<file path="src/rtl/shift_sequencer_pkg.sv">
// Shared definitions for the shift sequencer: datapath widths, FSM encodings
// and the per-cycle step limit of the shifter.
package shift_sequencer_pkg;

  localparam int WIDTH    = 4;
  localparam int AMT_W    = 4;
  localparam int MAX_STEP = 3;

  typedef enum logic [1:0] {
    S_IDLE  = 2'd0,
    S_SHIFT = 2'd1,
    S_DONE  = 2'd2
  } state_t;

  // Largest step the shifter can take this cycle without overshooting rem.
  function automatic logic [1:0] step_for(input logic [AMT_W-1:0] rem);
    return (rem > AMT_W'(MAX_STEP)) ? 2'(MAX_STEP) : rem[1:0];
  endfunction

endpackage

</file>
<file path="src/rtl/shift_sequencer_if.sv">
// Command and result handshake bundle between a consumer (master) and the
// shift sequencer (slave).
interface shift_sequencer_if;
  import shift_sequencer_pkg::*;

  logic             cmd_valid;
  logic             cmd_ready;
  logic [WIDTH-1:0] cmd_data;
  logic             cmd_sr;
  logic [AMT_W-1:0] cmd_amt;
  logic             res_valid;
  logic             res_ready;
  logic [WIDTH-1:0] res_data;
  logic             busy;

  modport master (
    output cmd_valid, cmd_data, cmd_sr, cmd_amt, res_ready,
    input  cmd_ready, res_valid, res_data, busy
  );

  modport slave (
    input  cmd_valid, cmd_data, cmd_sr, cmd_amt, res_ready,
    output cmd_ready, res_valid, res_data, busy
  );

endinterface

</file>
<file path="src/rtl/shift_sequencer_shifter.sv">
// Combinational 4-bit zero-fill shifter, 0..3 positions per pass; shamt=0
// passes the input through unchanged.
module shifter
  import shift_sequencer_pkg::*;
(
  input  logic [WIDTH-1:0] data_in,
  input  logic             sr,
  input  logic [1:0]       shamt,
  output logic [WIDTH-1:0] data_out
);

  assign data_out = sr ? (data_in >> shamt) : (data_in << shamt);

endmodule

</file>
<file path="src/rtl/shift_sequencer.sv">
// Command-driven iterative shifter: accepts a word and a total distance, walks
// it through the shifter at most MAX_STEP positions per cycle, returns the result.
module shift_sequencer
  import shift_sequencer_pkg::*;
(
  input  logic clk,
  input  logic rst,
  shift_sequencer_if.slave bus
);

  state_t           state_reg;
  logic [WIDTH-1:0] acc_reg;
  logic [AMT_W-1:0] rem_reg;
  logic             dir_reg;
  logic             cmd_ready_reg;
  logic             res_valid_reg;
  logic             busy_reg;
  logic [WIDTH-1:0] res_data_reg;

  logic [1:0]       step;
  logic [AMT_W-1:0] rem_next;
  logic [WIDTH-1:0] shift_out;

  // rem is nonzero throughout SHIFT, so step is never zero when acc loads from it.
  assign step     = step_for(rem_reg);
  assign rem_next = rem_reg - AMT_W'(step);

  shifter u_shifter (
    .data_in  (acc_reg),
    .sr       (dir_reg),
    .shamt    (step),
    .data_out (shift_out)
  );

  always_ff @(posedge clk or posedge rst) begin
    if (rst) begin
      state_reg     <= S_IDLE;
      acc_reg       <= '0;
      rem_reg       <= '0;
      dir_reg       <= 1'b0;
      cmd_ready_reg <= 1'b0;
      res_valid_reg <= 1'b0;
      busy_reg      <= 1'b0;
      res_data_reg  <= '0;
    end else begin
      case (state_reg)
        S_IDLE: begin
          if (bus.cmd_valid && cmd_ready_reg) begin
            acc_reg       <= bus.cmd_data;
            dir_reg       <= bus.cmd_sr;
            rem_reg       <= bus.cmd_amt;
            cmd_ready_reg <= 1'b0;
            busy_reg      <= 1'b1;
            state_reg     <= (bus.cmd_amt == '0) ? S_DONE : S_SHIFT;
          end else begin
            cmd_ready_reg <= 1'b1;
          end
        end
        S_SHIFT: begin
          acc_reg <= shift_out;
          rem_reg <= rem_next;
          if (rem_next == '0) begin
            state_reg     <= S_DONE;
            res_valid_reg <= 1'b1;
            res_data_reg  <= shift_out;
          end
        end
        S_DONE: begin
          // A zero-distance command arrives here straight from IDLE and
          // presents its word one cycle later, keeping latency at least 1.
          if (!res_valid_reg) begin
            res_valid_reg <= 1'b1;
            res_data_reg  <= acc_reg;
          end else if (bus.res_ready) begin
            res_valid_reg <= 1'b0;
            busy_reg      <= 1'b0;
            cmd_ready_reg <= 1'b1;
            state_reg     <= S_IDLE;
          end
        end
        default: begin
          state_reg <= S_IDLE;
        end
      endcase
    end
  end

  assign bus.cmd_ready = cmd_ready_reg;
  assign bus.res_valid = res_valid_reg;
  assign bus.res_data  = res_data_reg;
  assign bus.busy      = busy_reg;

endmodule

</file>
<file path="src/flat_wrapper.sv">
// flat-port wrapper written by rule: the top's interface ports become plain ports
module shift_sequencer_flat import shift_sequencer_pkg::*;
  (clk, rst, bus_cmd_valid, bus_cmd_data, bus_cmd_sr, bus_cmd_amt, bus_res_ready, bus_cmd_ready, bus_res_valid, bus_res_data, bus_busy);
  shift_sequencer_if bus_i ();
  input  logic clk;
  input  logic rst;
  input wire logic [$bits(bus_i.cmd_valid)-1:0] bus_cmd_valid;
  input wire logic [$bits(bus_i.cmd_data)-1:0] bus_cmd_data;
  input wire logic [$bits(bus_i.cmd_sr)-1:0] bus_cmd_sr;
  input wire logic [$bits(bus_i.cmd_amt)-1:0] bus_cmd_amt;
  input wire logic [$bits(bus_i.res_ready)-1:0] bus_res_ready;
  output wire logic [$bits(bus_i.cmd_ready)-1:0] bus_cmd_ready;
  output wire logic [$bits(bus_i.res_valid)-1:0] bus_res_valid;
  output wire logic [$bits(bus_i.res_data)-1:0] bus_res_data;
  output wire logic [$bits(bus_i.busy)-1:0] bus_busy;
  assign bus_i.cmd_valid = bus_cmd_valid;
  assign bus_i.cmd_data = bus_cmd_data;
  assign bus_i.cmd_sr = bus_cmd_sr;
  assign bus_i.cmd_amt = bus_cmd_amt;
  assign bus_i.res_ready = bus_res_ready;
  assign bus_cmd_ready = bus_i.cmd_ready;
  assign bus_res_valid = bus_i.res_valid;
  assign bus_res_data = bus_i.res_data;
  assign bus_busy = bus_i.busy;
  shift_sequencer u_core (.clk(clk), .rst(rst), .bus(bus_i));
endmodule
</file>
<file path="config.mk">
export PLATFORM = asap7
export DESIGN_NAME = shift_sequencer_flat
export DESIGN_NICKNAME = d
export VERILOG_FILES = /design/src/rtl/shift_sequencer_pkg.sv /design/src/rtl/shift_sequencer_if.sv /design/src/rtl/shift_sequencer_shifter.sv /design/src/rtl/shift_sequencer.sv /design/src/flat_wrapper.sv
export SDC_FILE = /design/constraint.sdc
export NUM_CORES = 1
export LEC_CHECK = 0
export BUFFER_PORTS_ARGS = -buffer_cell BUFx4_ASAP7_75t_R
export CORE_MARGIN = 1
export CORE_UTILIZATION = 52
export CORNER = BC
export CTS_BUF_LIST = BUFx2_ASAP7_75t_R
export DETAILED_ROUTE_END_ITERATION = 8
export HOLD_SLACK_MARGIN = 6.0
export PLACE_DENSITY_LB_ADDON = 0.2
export SYNTH_ARGS = -nofsm -noshare
export SYNTH_HDL_FRONTEND = slang
export SYNTH_HIERARCHICAL = 1
export SYNTH_MINIMUM_KEEP_SIZE = 0
export SYNTH_SLANG_ARGS = --single-unit
</file>
<file path="constraint.sdc">
# times in ps, capacitances in fF
create_clock -name clk -period 250 [get_ports clk]
set_clock_uncertainty 5 [all_clocks]
set_input_delay 12.5 -clock clk [delete_from_list [all_inputs] [get_ports clk]]
set_output_delay 12.5 -clock clk [all_outputs]
set_load 2 [all_outputs]
</file>
==> metrics, run 1 <==
run status complete, no violations; total number of nets in the final design 207; VDD IR-drop max 9.57 mV; GP Congestion 0.520; post-cts gate resize count 0; Yosys Warn Count 34; Synth Register Bits 18; DIE AREA 64.8 um2; type of destination of the critical path flop; clock tree from TritonCTS done; Worst path top cell family by delay simple AND/OR/NAND/NOR gates; placeable core area 35.6 um2; uppermost metal layer occupied by signal nets M5; hold violation count in the final report 0; number of detailed-routing iterations run before antenna repair 3; transition time at the pin with the least slew margin 111 ps; post-synthesis cell count 145; Total Negative Setup Slacks 0 ps; pwr dens 38700 nW/um2; wl on M2 129 um; DP Worst Slack 25.4 ps; M4 Routed Length approximately 38 um; register cell area after layout approximately 6.8 um2; Die Ht a little over 8 um; post-layout instance area about 24 um2; critical-path cell list AND2x2, NAND2x1, AND2x4, AO211x2, OA211x2, AND3x1, AO21x1, OA21x2; setup repair after global routing missed its margin no; Die X 8.05 um; total via count in the routed design between 1500 and 2000; final routed DRC violation total 0; routed len/inst 1.58 um; number of buffers on the longest clock path 2; Post-Synthesis Cell Area ~19 um2; pin count of the biggest net entering global routing 19; Worst setup SP type flop; Overall Global Routing Usage 7.53%; initial cell density of the core 53.5%; CTS H-tree lvls 1; post-layout minimum cycle time approximately 230 ps; remaining antenna violation count after routing 0; placed inst area 22.6 um2; CP max FO 7; synth unique cells 34; signal arrival time at the worst endpoint ~250 ps; number of rows created at floorplan 22; leakage power summed over all cells roughly 0.012 uW; insertion delay to the later sink of the worst-skew pair 35 ps; number of port buffers 19; critical path's slowest cell DFFASRHQNx1_ASAP7_75t_R; number of diodes added for antenna fixing 0; Clock Pin Slew Worst Setup and Hold Paths about 24 ps; max-cap violations 0; Pwr Total 912 uW; library cell used as clock root buffer BUFx2_ASAP7_75t_R; # fillers 187; worst slew margin relative to its limit around two thirds; highest attainable clock frequency 4380 MHz; WHS 10.3 ps; kind of critical path flop to flop; layout-stage area growth over the synthesis result 23.8%; Post-synth top flop DFFASRHQNx1_ASAP7_75t_R; GR Overflow Total 0; global-route wire length before repair between 600 and 700 um; HPWL after detailed placement approximately 290 um; required time at the worst-slack endpoint 268 ps; share of the yosys chip area belonging to registers 35.8%; total wirelength of the detailed-routed design approximately 370 um; TritonCTS Buffers 3; routed wl M3 193 um; initial detailed-routing violation count 54; Min-Delay Path Class input port to flop; synthesized area divided by synthesized cell count ~0.13 um2; multi-input gate area in the final layout 10.2 um2; Max Slew Vio Count 0; worst path setup slack after routing 21.5 ps; Final Cycle Share about nine tenths; share of cells above drive strength 1 39.4%; via-per-instance ratio 6.43; final-report setup violation count 0; number of global-route vias before repair 1433; # clock sinks 18; number of top-level design ports 20; Buffers & Inverters on Critical Path 0; share of flip-flops with an asynchronous set or reset after synthesis between 90% and 100%; post-CTS repair timing setup buffer count 0; peak per-stage delay on the critical path 55 ps
power breakdown:
part	internal, uW	total, uW	switching [uW]
registers	190	229	38.8
clock network	17.7	55.2	37.5
logic	320	628	309
total	527	912	385
synthesized netlist by cell type, types with 2 or more instances:
cell | instances | area, um2
AND2x2_ASAP7_75t_R | 7 | 0.612
NAND2x1_ASAP7_75t_R | 11 | 0.962
BUFx2_ASAP7_75t_R | 2 | 0.146
OAI22x1_ASAP7_75t_R | 2 | 0.292
BUFx6f_ASAP7_75t_R | 2 | 0.292
INVx2_ASAP7_75t_R | 2 | 0.117
DFFASRHQNx1_ASAP7_75t_R | 18 | 6.82
AO21x1_ASAP7_75t_R | 20 | 1.75
OA21x2_ASAP7_75t_R | 13 | 1.33
AO211x2_ASAP7_75t_R | 2 | 0.467
OA211x2_ASAP7_75t_R | 3 | 0.350
AO221x1_ASAP7_75t_R | 2 | 0.292
AO22x2_ASAP7_75t_R | 2 | 0.292
OAI21x1_ASAP7_75t_R | 2 | 0.233
OR4x1_ASAP7_75t_R | 3 | 0.306
AND3x1_ASAP7_75t_R | 12 | 1.05
AO31x2_ASAP7_75t_R | 2 | 0.467
OR3x1_ASAP7_75t_R | 2 | 0.175
INVx1_ASAP7_75t_R | 20 | 0.875
AND2x4_ASAP7_75t_R | 2 | 0.292
AO32x1_ASAP7_75t_R | 3 | 0.350
metal layers:
layer	GRT usage [%]	vias to the layer above
M1	-	585
M7	0	-
M2	16.4	825
M6	0	0
M3	15.7	101
M5	2.91	0
M4	1.70	13
final timing paths:
path | from | end | slack, ps | cells after the start
setup / recovery | u_core/rem_reg[3]$_DFFE_PP0P_ | u_core/acc_reg[1]$_DFFE_PP0P_ | 22 | 8
hold / removal | bus_cmd_valid | u_core/state_reg[0]$_DFFE_PP0P_ | 10 | 3
hold reg to reg | u_core/bus.res_data[1]$_DFFE_PP0P_ | u_core/bus.res_data[1]$_DFFE_PP0P_ | 44 | 2
min in group asynchronous | rst | u_core/bus.res_data[0]$_DFFE_PP0P_ | 12 | 3
max in group asynchronous | rst | u_core/rem_reg[3]$_DFFE_PP0P_ | 208 | 3
setup reg to reg | u_core/rem_reg[3]$_DFFE_PP0P_ | u_core/acc_reg[1]$_DFFE_PP0P_ | 22 | 8
cells in the final DEF, fill, tap and decap left out, types with 3 or more instances in the layout:
master,n
OA21x2_ASAP7_75t_R,13
OA211x2_ASAP7_75t_R,3
AO32x1_ASAP7_75t_R,3
INVx1_ASAP7_75t_R,20
NAND2x1_ASAP7_75t_R,11
BUFx3_ASAP7_75t_R,4
DFFASRHQNx1_ASAP7_75t_R,18
INVx2_ASAP7_75t_R,3
TIEHIx1_ASAP7_75t_R,18
AO21x1_ASAP7_75t_R,20
AND2x2_ASAP7_75t_R,7
BUFx2_ASAP7_75t_R,13
BUFx4_ASAP7_75t_R,19
AND3x1_ASAP7_75t_R,12
OR4x1_ASAP7_75t_R,3
final cells by class:
cell class / instances / share of cell area [%]
tap: 44 / 5.44
inverter: 24 / 5.01
multi-input combinational: 96 / 43.3
clock buffer: 3 / 0.928
timing repair buffer: 33 / 12.8
clock inverter: 1 / 0.247
tie: 18 / 3.34
sequential: 18 / 28.9
worst min-delay path, cell delays in order:
cell and delay (ps):
BUFx4_ASAP7_75t_R 17, AND4x2_ASAP7_75t_R 18, AO21x1_ASAP7_75t_R 16
cells by family (layout without fill, tap and decap cells):
family	count (synthesis)	in the layout	synth area share, %
AOI/OAI and AO/OA	55	55	33.3
and+or+nand+nor	41	41	20.3
buffers and inverters	30	61	10.3
DFF	18	18	35.8
other	1	18	0.230
repair_timing:
item,4_1_cts,5_1_grt
endpoints found under the hold margin,25,1
endpoints found under the setup margin,0,0
hold buffers,9,1
through the flow:
stage               utilization, %  std cells
floorplan                        -        162
global placement              63.4        223
detailed placement            63.4        223
CTS                           66.0        236
global route                  66.2        237
finish                        66.2        237
(Power assumes the default switching activity.)
==> inputs of run 2 (changes only) <==
--- a/config.mk
+++ b/config.mk
@@ -5,7 +5,10 @@
 export SDC_FILE = /design/constraint.sdc
 export NUM_CORES = 1
 export LEC_CHECK = 0
+export ABC_AREA = 1
+export ABC_CLOCK_PERIOD_IN_PS = 250
 export BUFFER_PORTS_ARGS = -buffer_cell BUFx4_ASAP7_75t_R
+export CAP_MARGIN = 5
 export CORE_MARGIN = 1
 export CORE_UTILIZATION = 52
 export CORNER = BC
==> metrics, run 2 <==
CTS H-tree lvls 1; required time at the worst-slack endpoint between 200 and 300 ps; pwr dens 36300 nW/um2; global-route wire length before repair 616 um; DP Worst Slack ~22 ps; GP Congestion between 0.4 and 0.5; critical path startpoint u_core/rem_reg[3]$_DFFE_PP0P_; layout-stage area growth over the synthesis result 23.9%; Overall Global Routing Usage 7.06%; routed len/inst between 1 and 1.5 um; # fillers 217; hold violation count in the final report 0; leading cell type in the layout, fill and taps excluded NAND2x1_ASAP7_75t_R; Yosys Warn Count 34; Worst setup SP type flop; Post-synth top flop DFFASRHQNx1_ASAP7_75t_R; endpoint of the worst setup timing path u_core/acc_reg[0]$_DFFE_PP0P_; Die X between 8 and 9 um; type of destination of the critical path flop; post-layout minimum cycle time 234 ps; synthesized area divided by synthesized cell count 0.126 um2; Max Slew Vio Count 0; Die Ht between 8 and 9 um; insertion delay to the later sink of the worst-skew pair about 34 ps; dominant cell by count in the synthesized netlist NAND2x1_ASAP7_75t_R; leakage power summed over all cells 0.0129 uW; total number of nets in the final design 227; initial detailed-routing violation count 29; kind of critical path flop to flop; M4 Routed Length 31 um; number of rows created at floorplan 22; leading post-synthesis cells by instance count 24 x NAND2x1_ASAP7_75t_R, 19 x NOR2x1_ASAP7_75t_R, 18 x DFFASRHQNx1_ASAP7_75t_R; post-synthesis cell count approximately 160; Synth Register Bits 18; library cell used as clock root buffer BUFx2_ASAP7_75t_R; Total Negative Setup Slacks 0 ps; number of diodes added for antenna fixing 0; DIE AREA 68.0 um2; number of cells traversed by the worst register-to-register path 11; total via count in the routed design 1458; number of detailed-routing iterations run before antenna repair 2; number of top-level design ports 20; CP max FO 6; share of flip-flops with an asynchronous set or reset after synthesis 100%; via-per-instance ratio 5.67; placeable core area 36.9 um2; GR Overflow Total 0; initial cell density of the core 55.0%; final-report setup violation count 0; post-cts gate resize count 0; routed wl M3 180 um; VDD IR-drop max roughly 10 mV; pin count of the biggest net entering global routing 19; beginning of the worst register-to-register path u_core/rem_reg[3]$_DFFE_PP0P_; setup repair after global routing missed its margin no; run status complete, no violations; leading cell types in the layout, fill and taps excluded 24 x NAND2x1_ASAP7_75t_R, 19 x BUFx4_ASAP7_75t_R, 19 x NOR2x1_ASAP7_75t_R; # clock sinks 18; Post-Synthesis Cell Area between 20 and 25 um2; highest attainable clock frequency 4280 MHz; worst slew margin relative to its limit 64.7%; total wirelength of the detailed-routed design 356 um; clock tree from TritonCTS done; signal arrival time at the worst endpoint about 260 ps; worst path setup slack after routing 16.2 ps; share of the yosys chip area belonging to registers 33.6%; remaining antenna violation count after routing 0; HPWL after detailed placement around 290 um; top cell type's share of synthesized area 33.6%; wl on M2 133 um; Pwr Total 912 uW; register-to-register setup slack about 16 ps; number of global-route vias before repair between 1000 and 1500; largest cells by area after synthesis DFFASRHQNx1_ASAP7_75t_R 34%, NAND2x1_ASAP7_75t_R 10%, NOR2x1_ASAP7_75t_R 8.2%; number of buffers on the longest clock path 2; transition time at the pin with the least slew margin 113 ps; Min-Delay Path Class input port to flop; TritonCTS Buffers 3; number of port buffers 19; max-cap violations 0; Final Cycle Share roughly 94%; share of cells above drive strength 1 33.3%; synth unique cells 26; final core occ 68.1%; Clock Pin Slew Worst Setup and Hold Paths 26 ps; critical register-to-register path endpoint u_core/acc_reg[0]$_DFFE_PP0P_; final routed DRC violation total 0; cell taking the most area after synthesis DFFASRHQNx1_ASAP7_75t_R
-- run 2: changes by cell type after synthesis, moves of 4 or more --
cell and change:
NOR2x1_ASAP7_75t_R +18, NAND2x2_ASAP7_75t_R +4, OA21x2_ASAP7_75t_R -11, OAI21x1_ASAP7_75t_R +11, AO21x1_ASAP7_75t_R -4, NAND2x1_ASAP7_75t_R +13
AND3x1_ASAP7_75t_R -8, AOI21x1_ASAP7_75t_R +9
-- run 2: through the flow --
| step | instance area, um2 | std cells | hold slack [ps] |
|---|---|---|---|
| final | 25.1 | 257 | 9.25 |
| after global routing | 25.1 | 257 | 10.0 |
| after CTS | 25.1 | 257 | 9.25 |
| after detailed placement | 23.8 | 238 | 28.4 |
| after global placement | 23.8 | 238 | 28.1 |
| after floorplan | 21.0 | 178 | 9.99 |
-- run 2: cell type report --
cell class              instances  area (um2)  area share (%)
clock inverters                 1      0.0583           0.232
tie cells                      18       0.787            3.13
repair buffers                 36        3.21            12.8
multi-input cells             112        11.3            45.1
flip-flops and latches         18        6.82            27.1
inverters                      25        1.43            5.68
clock buffers                   3       0.219           0.870
well taps                      44        1.28            5.10
-- run 2: repair_timing --
| item | in CTS | in global routing |
|---|---|---|
| endpoints found under the hold margin | 30 | 0 |
| hold buffers | 15 | 0 |
| setup buffers | 0 | 0 |
| endpoints found under the setup margin | 0 | 0 |
-- run 2: worst min-delay path by stage --
stage                              start                                to  slack (ps)  cells past startpoint
after floorplan           bus_cmd_amt[3]     u_core/rem_reg[3]$_DFFE_PP0P_          10                      2
after global placement        bus_cmd_sr        u_core/dir_reg$_DFFE_PP0P_          28                      2
after detailed placement      bus_cmd_sr        u_core/dir_reg$_DFFE_PP0P_          28                      2
after CTS                  bus_cmd_valid  u_core/bus.cmd_ready$_DFFE_PP0P_           9                      4
after global routing       bus_cmd_valid  u_core/bus.cmd_ready$_DFFE_PP0P_          10                      4
final                      bus_cmd_valid  u_core/bus.cmd_ready$_DFFE_PP0P_           9                      4
-- run 2: power breakdown --
part           internal, uW  leakage (uW)  total, uW  switching (uW)
Combinational           253        0.0107        619             366
Sequential              179       0.00205        238            58.7
Clock                  17.7      0.000163       55.2            37.5
-- run 2: cells by family after synthesis --
family | Yosys count | synth area share (%)
flops | 18 | 33.6
compound gates | 46 | 24.0
simple gates | 66 | 31.8
other cells | 1 | 0.216
buf+inv | 30 | 10.3
-- run 2: worst max-delay path, stage by stage, from the launching register on --
cell and delay [ps]:
DFFASRHQNx1_ASAP7_75t_R 51, NAND2x1_ASAP7_75t_R 22, INVx2_ASAP7_75t_R 12, NAND2x1_ASAP7_75t_R 34
INVx6_ASAP7_75t_R 14, NAND2x2_ASAP7_75t_R 15, AOI21x1_ASAP7_75t_R 9, OAI21x1_ASAP7_75t_R 11
NAND2x1_ASAP7_75t_R 10, AND3x1_ASAP7_75t_R 15, AO21x1_ASAP7_75t_R 16, AO21x1_ASAP7_75t_R 14
-- run 2: metal layers --
metal | vias up | share of wire [%] | global-route usage [%]
M7 | - | 0 | 0
M4 | 11 | 8.7 | 1.90
M1 | 593 | - | -
M5 | 0 | 2.8 | 2.26
M3 | 82 | 51 | 14.8
M6 | 0 | 0 | 0
M2 | 772 | 37 | 15.3
==> inputs of run 3 (changes only) <==
--- a/config.mk
+++ b/config.mk
@@ -6,11 +6,11 @@
 export NUM_CORES = 1
 export LEC_CHECK = 0
 export ABC_AREA = 1
-export ABC_CLOCK_PERIOD_IN_PS = 250
+export ABC_CLOCK_PERIOD_IN_PS = 290
 export BUFFER_PORTS_ARGS = -buffer_cell BUFx4_ASAP7_75t_R
 export CAP_MARGIN = 5
 export CORE_MARGIN = 1
-export CORE_UTILIZATION = 52
+export CORE_UTILIZATION = 64
 export CORNER = BC
 export CTS_BUF_LIST = BUFx2_ASAP7_75t_R
 export DETAILED_ROUTE_END_ITERATION = 8
==> constraint.sdc (replaced) <==
# times in ps, capacitances in fF
create_clock -name clk -period 290 [get_ports clk]
set_clock_uncertainty 5 [all_clocks]
set_input_delay 14.5 -clock clk [delete_from_list [all_inputs] [get_ports clk]]
set_output_delay 14.5 -clock clk [all_outputs]
set_load 2 [all_outputs]
==> metrics, run 3 (same netlist as run 2, synthesis figures left out) <==
global-route wire length before repair 601 um; combinational fraction of design power between 60% and 70%; highest attainable clock frequency 4060 MHz; multi-input gate area in the final layout 11.3 um2; final-report setup violation count 0; required time at the worst-slack endpoint 307 ps; register cell area after layout 6.82 um2; GR Overflow Total 0; library cell used as clock root buffer BUFx2_ASAP7_75t_R; transition time at the pin with the least slew margin 109 ps; pwr dens roughly 31000 nW/um2; TritonCTS Buffers 3; Clock Pin Slew Worst Setup and Hold Paths 25 ps; number of top-level design ports 20; Die Ht 7.63 um; # fillers 140; via-per-instance ratio approximately 6; net switching power figure 398 uW; cell-internal power 381 uW; register-to-register setup slack 44 ps; endpoint of the worst setup timing path u_core/acc_reg[1]$_DFFE_PP0P_; number of buffers on the longest clock path 2; Die X 7.63 um; Pwr Total 779 uW; DIE AREA 58.2 um2; Total Negative Setup Slacks 0 ps; signal arrival time at the worst endpoint 263 ps; total via count in the routed design 1467; post-cts gate resize count 0; leading cell types in the layout, fill and taps excluded 24 x NAND2x1_ASAP7_75t_R, 19 x BUFx4_ASAP7_75t_R, 19 x NOR2x1_ASAP7_75t_R; insertion delay to the later sink of the worst-skew pair between 30 and 40 ps; path length in cells of the critical path 10; routed len/inst 1.41 um; Sequential Power Share 26.3%; critical-path cell list NAND2x1, INVx2, NAND2x1, NAND2x1, NAND2x1, AOI21x1, NOR2x1, AND3x1, AO21x1, AO21x1; CTS H-tree lvls 1; Max Slew Vio Count 0; critical path's slowest cell DFFASRHQNx1_ASAP7_75t_R; number of global-route vias before repair 1407; Buffers & Inverters on Critical Path 1; setup repair after global routing missed its margin no; Worst path top cell family by delay simple AND/OR/NAND/NOR gates; Worst setup SP type flop; remaining antenna violation count after routing 0; number of port buffers 19; layout-stage area growth over the synthesis result 22.1%; number of cells traversed by the worst register-to-register path 10; Critical Path Most Common Cell NAND2x1_ASAP7_75t_R; Final Cycle Share 84.9%; share of cells above drive strength 1 32.4%; pin count of the biggest net entering global routing 19; # clock sinks 18; worst slew margin relative to its limit 65.9%; GP Congestion between 0.5 and 0.6; kind of critical path flop to flop; critical path startpoint u_core/rem_reg[3]$_DFFE_PP0P_; number of diodes added for antenna fixing 0; Min-Delay Path Class input port to flop; VDD IR-drop max 17.9 mV; max-cap violations 0; beginning of the worst register-to-register path u_core/rem_reg[3]$_DFFE_PP0P_; post-layout minimum cycle time 246 ps; critical register-to-register path endpoint u_core/acc_reg[1]$_DFFE_PP0P_; leading cell type in the layout, fill and taps excluded NAND2x1_ASAP7_75t_R; peak per-stage delay on the critical path 51 ps; hold violation count in the final report 0; relative contribution of the clock network to total power around 6.0%; clock tree from TritonCTS done; initial detailed-routing violation count 17; CP max FO 6; total number of nets in the final design 224; quantity of hold-fixing buffers added after cts 13; HPWL after detailed placement about 280 um; Switching Fraction 51.1%; final routed DRC violation total 0; total wirelength of the detailed-routed design 352 um; number of rows created at floorplan 20; placeable core area 30.0 um2; type of destination of the critical path flop; run status complete, no violations; number of detailed-routing iterations run before antenna repair 2; initial cell density of the core 67.6%; Overall Global Routing Usage just under 8%; leakage power summed over all cells 0.0127 uW; post-CTS repair timing setup buffer count 0
run 3: cell count changes in the layout (fill, tap and decap cells not counted), sizes merged:
cell	change
BUF	-3
run 3: power by group through the flow:
stage          Combinational (uW)  Sequential, uW  Clock [uW]
5_1_grt                       548             209        49.4
3_5_place_dp                  522             208           0
3_3_place_gp                  515             207           0
4_1_cts                       527             205        46.2
2_1_floorplan                 495             189           0
6_report                      528             205        46.5
run 3: layout make-up:
cell class / instances / share of cell area (%)
Clock inverter: 1 / 0.235
Clock buffer: 3 / 0.883
Inverter: 25 / 5.77
Sequential cell: 18 / 27.5
Tap cell: 40 / 4.71
Multi-Input combinational cell: 112 / 45.7
Tie cell: 18 / 3.18
Timing Repair Buffer: 33 / 11.9
run 3: metrics by stage:
| step | setup WS, ps | utilization (%) | hold WS, ps | cells | area, um2 |
|---|---|---|---|---|---|
| finish | 43.7 | 82.5 | 7.33 | 250 | 24.8 |
| global route | 36.5 | 82.5 | 6.14 | 250 | 24.8 |
| CTS | 45.5 | 82.2 | 6.04 | 249 | 24.7 |
| detailed placement | 49.9 | 78.2 | 30.6 | 232 | 23.5 |
| global placement | 52.7 | 78.2 | 30.1 | 232 | 23.5 |
| floorplan | 75.4 | - | 12.0 | 178 | 21.0 |
run 3: how the worst min path moves through the flow:
stage | start | end | slack, ps | cells after the start
after floorplan | bus_cmd_amt[3] | u_core/rem_reg[3]$_DFFE_PP0P_ | 12 | 2
after global placement | bus_cmd_sr | u_core/dir_reg$_DFFE_PP0P_ | 30 | 2
after detailed placement | bus_cmd_sr | u_core/dir_reg$_DFFE_PP0P_ | 31 | 2
after CTS | bus_cmd_amt[0] | u_core/state_reg[0]$_DFFE_PP0P_ | 6 | 4
after global routing | bus_cmd_amt[1] | u_core/rem_reg[1]$_DFFE_PP0P_ | 6 | 4
final | bus_cmd_amt[1] | u_core/rem_reg[1]$_DFFE_PP0P_ | 7 | 4
run 3: worst register-to-register path, stage delays in order (launching register included):
cell and delay (ps):
DFFASRHQNx1_ASAP7_75t_R 51, NAND2x1_ASAP7_75t_R 22, INVx2_ASAP7_75t_R 19, NAND2x1_ASAP7_75t_R 37
NAND2x1_ASAP7_75t_R 20, NAND2x1_ASAP7_75t_R 15, AOI21x1_ASAP7_75t_R 9, NOR2x1_ASAP7_75t_R 11
AND3x1_ASAP7_75t_R 19, AO21x1_ASAP7_75t_R 12, AO21x1_ASAP7_75t_R 14
run 3: layer usage:
metal	track usage [%]	vias to the layer above	wire (um)
M2	17.3	776	122
M4	2.54	8	39
M1	-	587	-
M6	0	0	0
M3	16.3	96	183
M5	1.80	0	6
M7	0	-	0
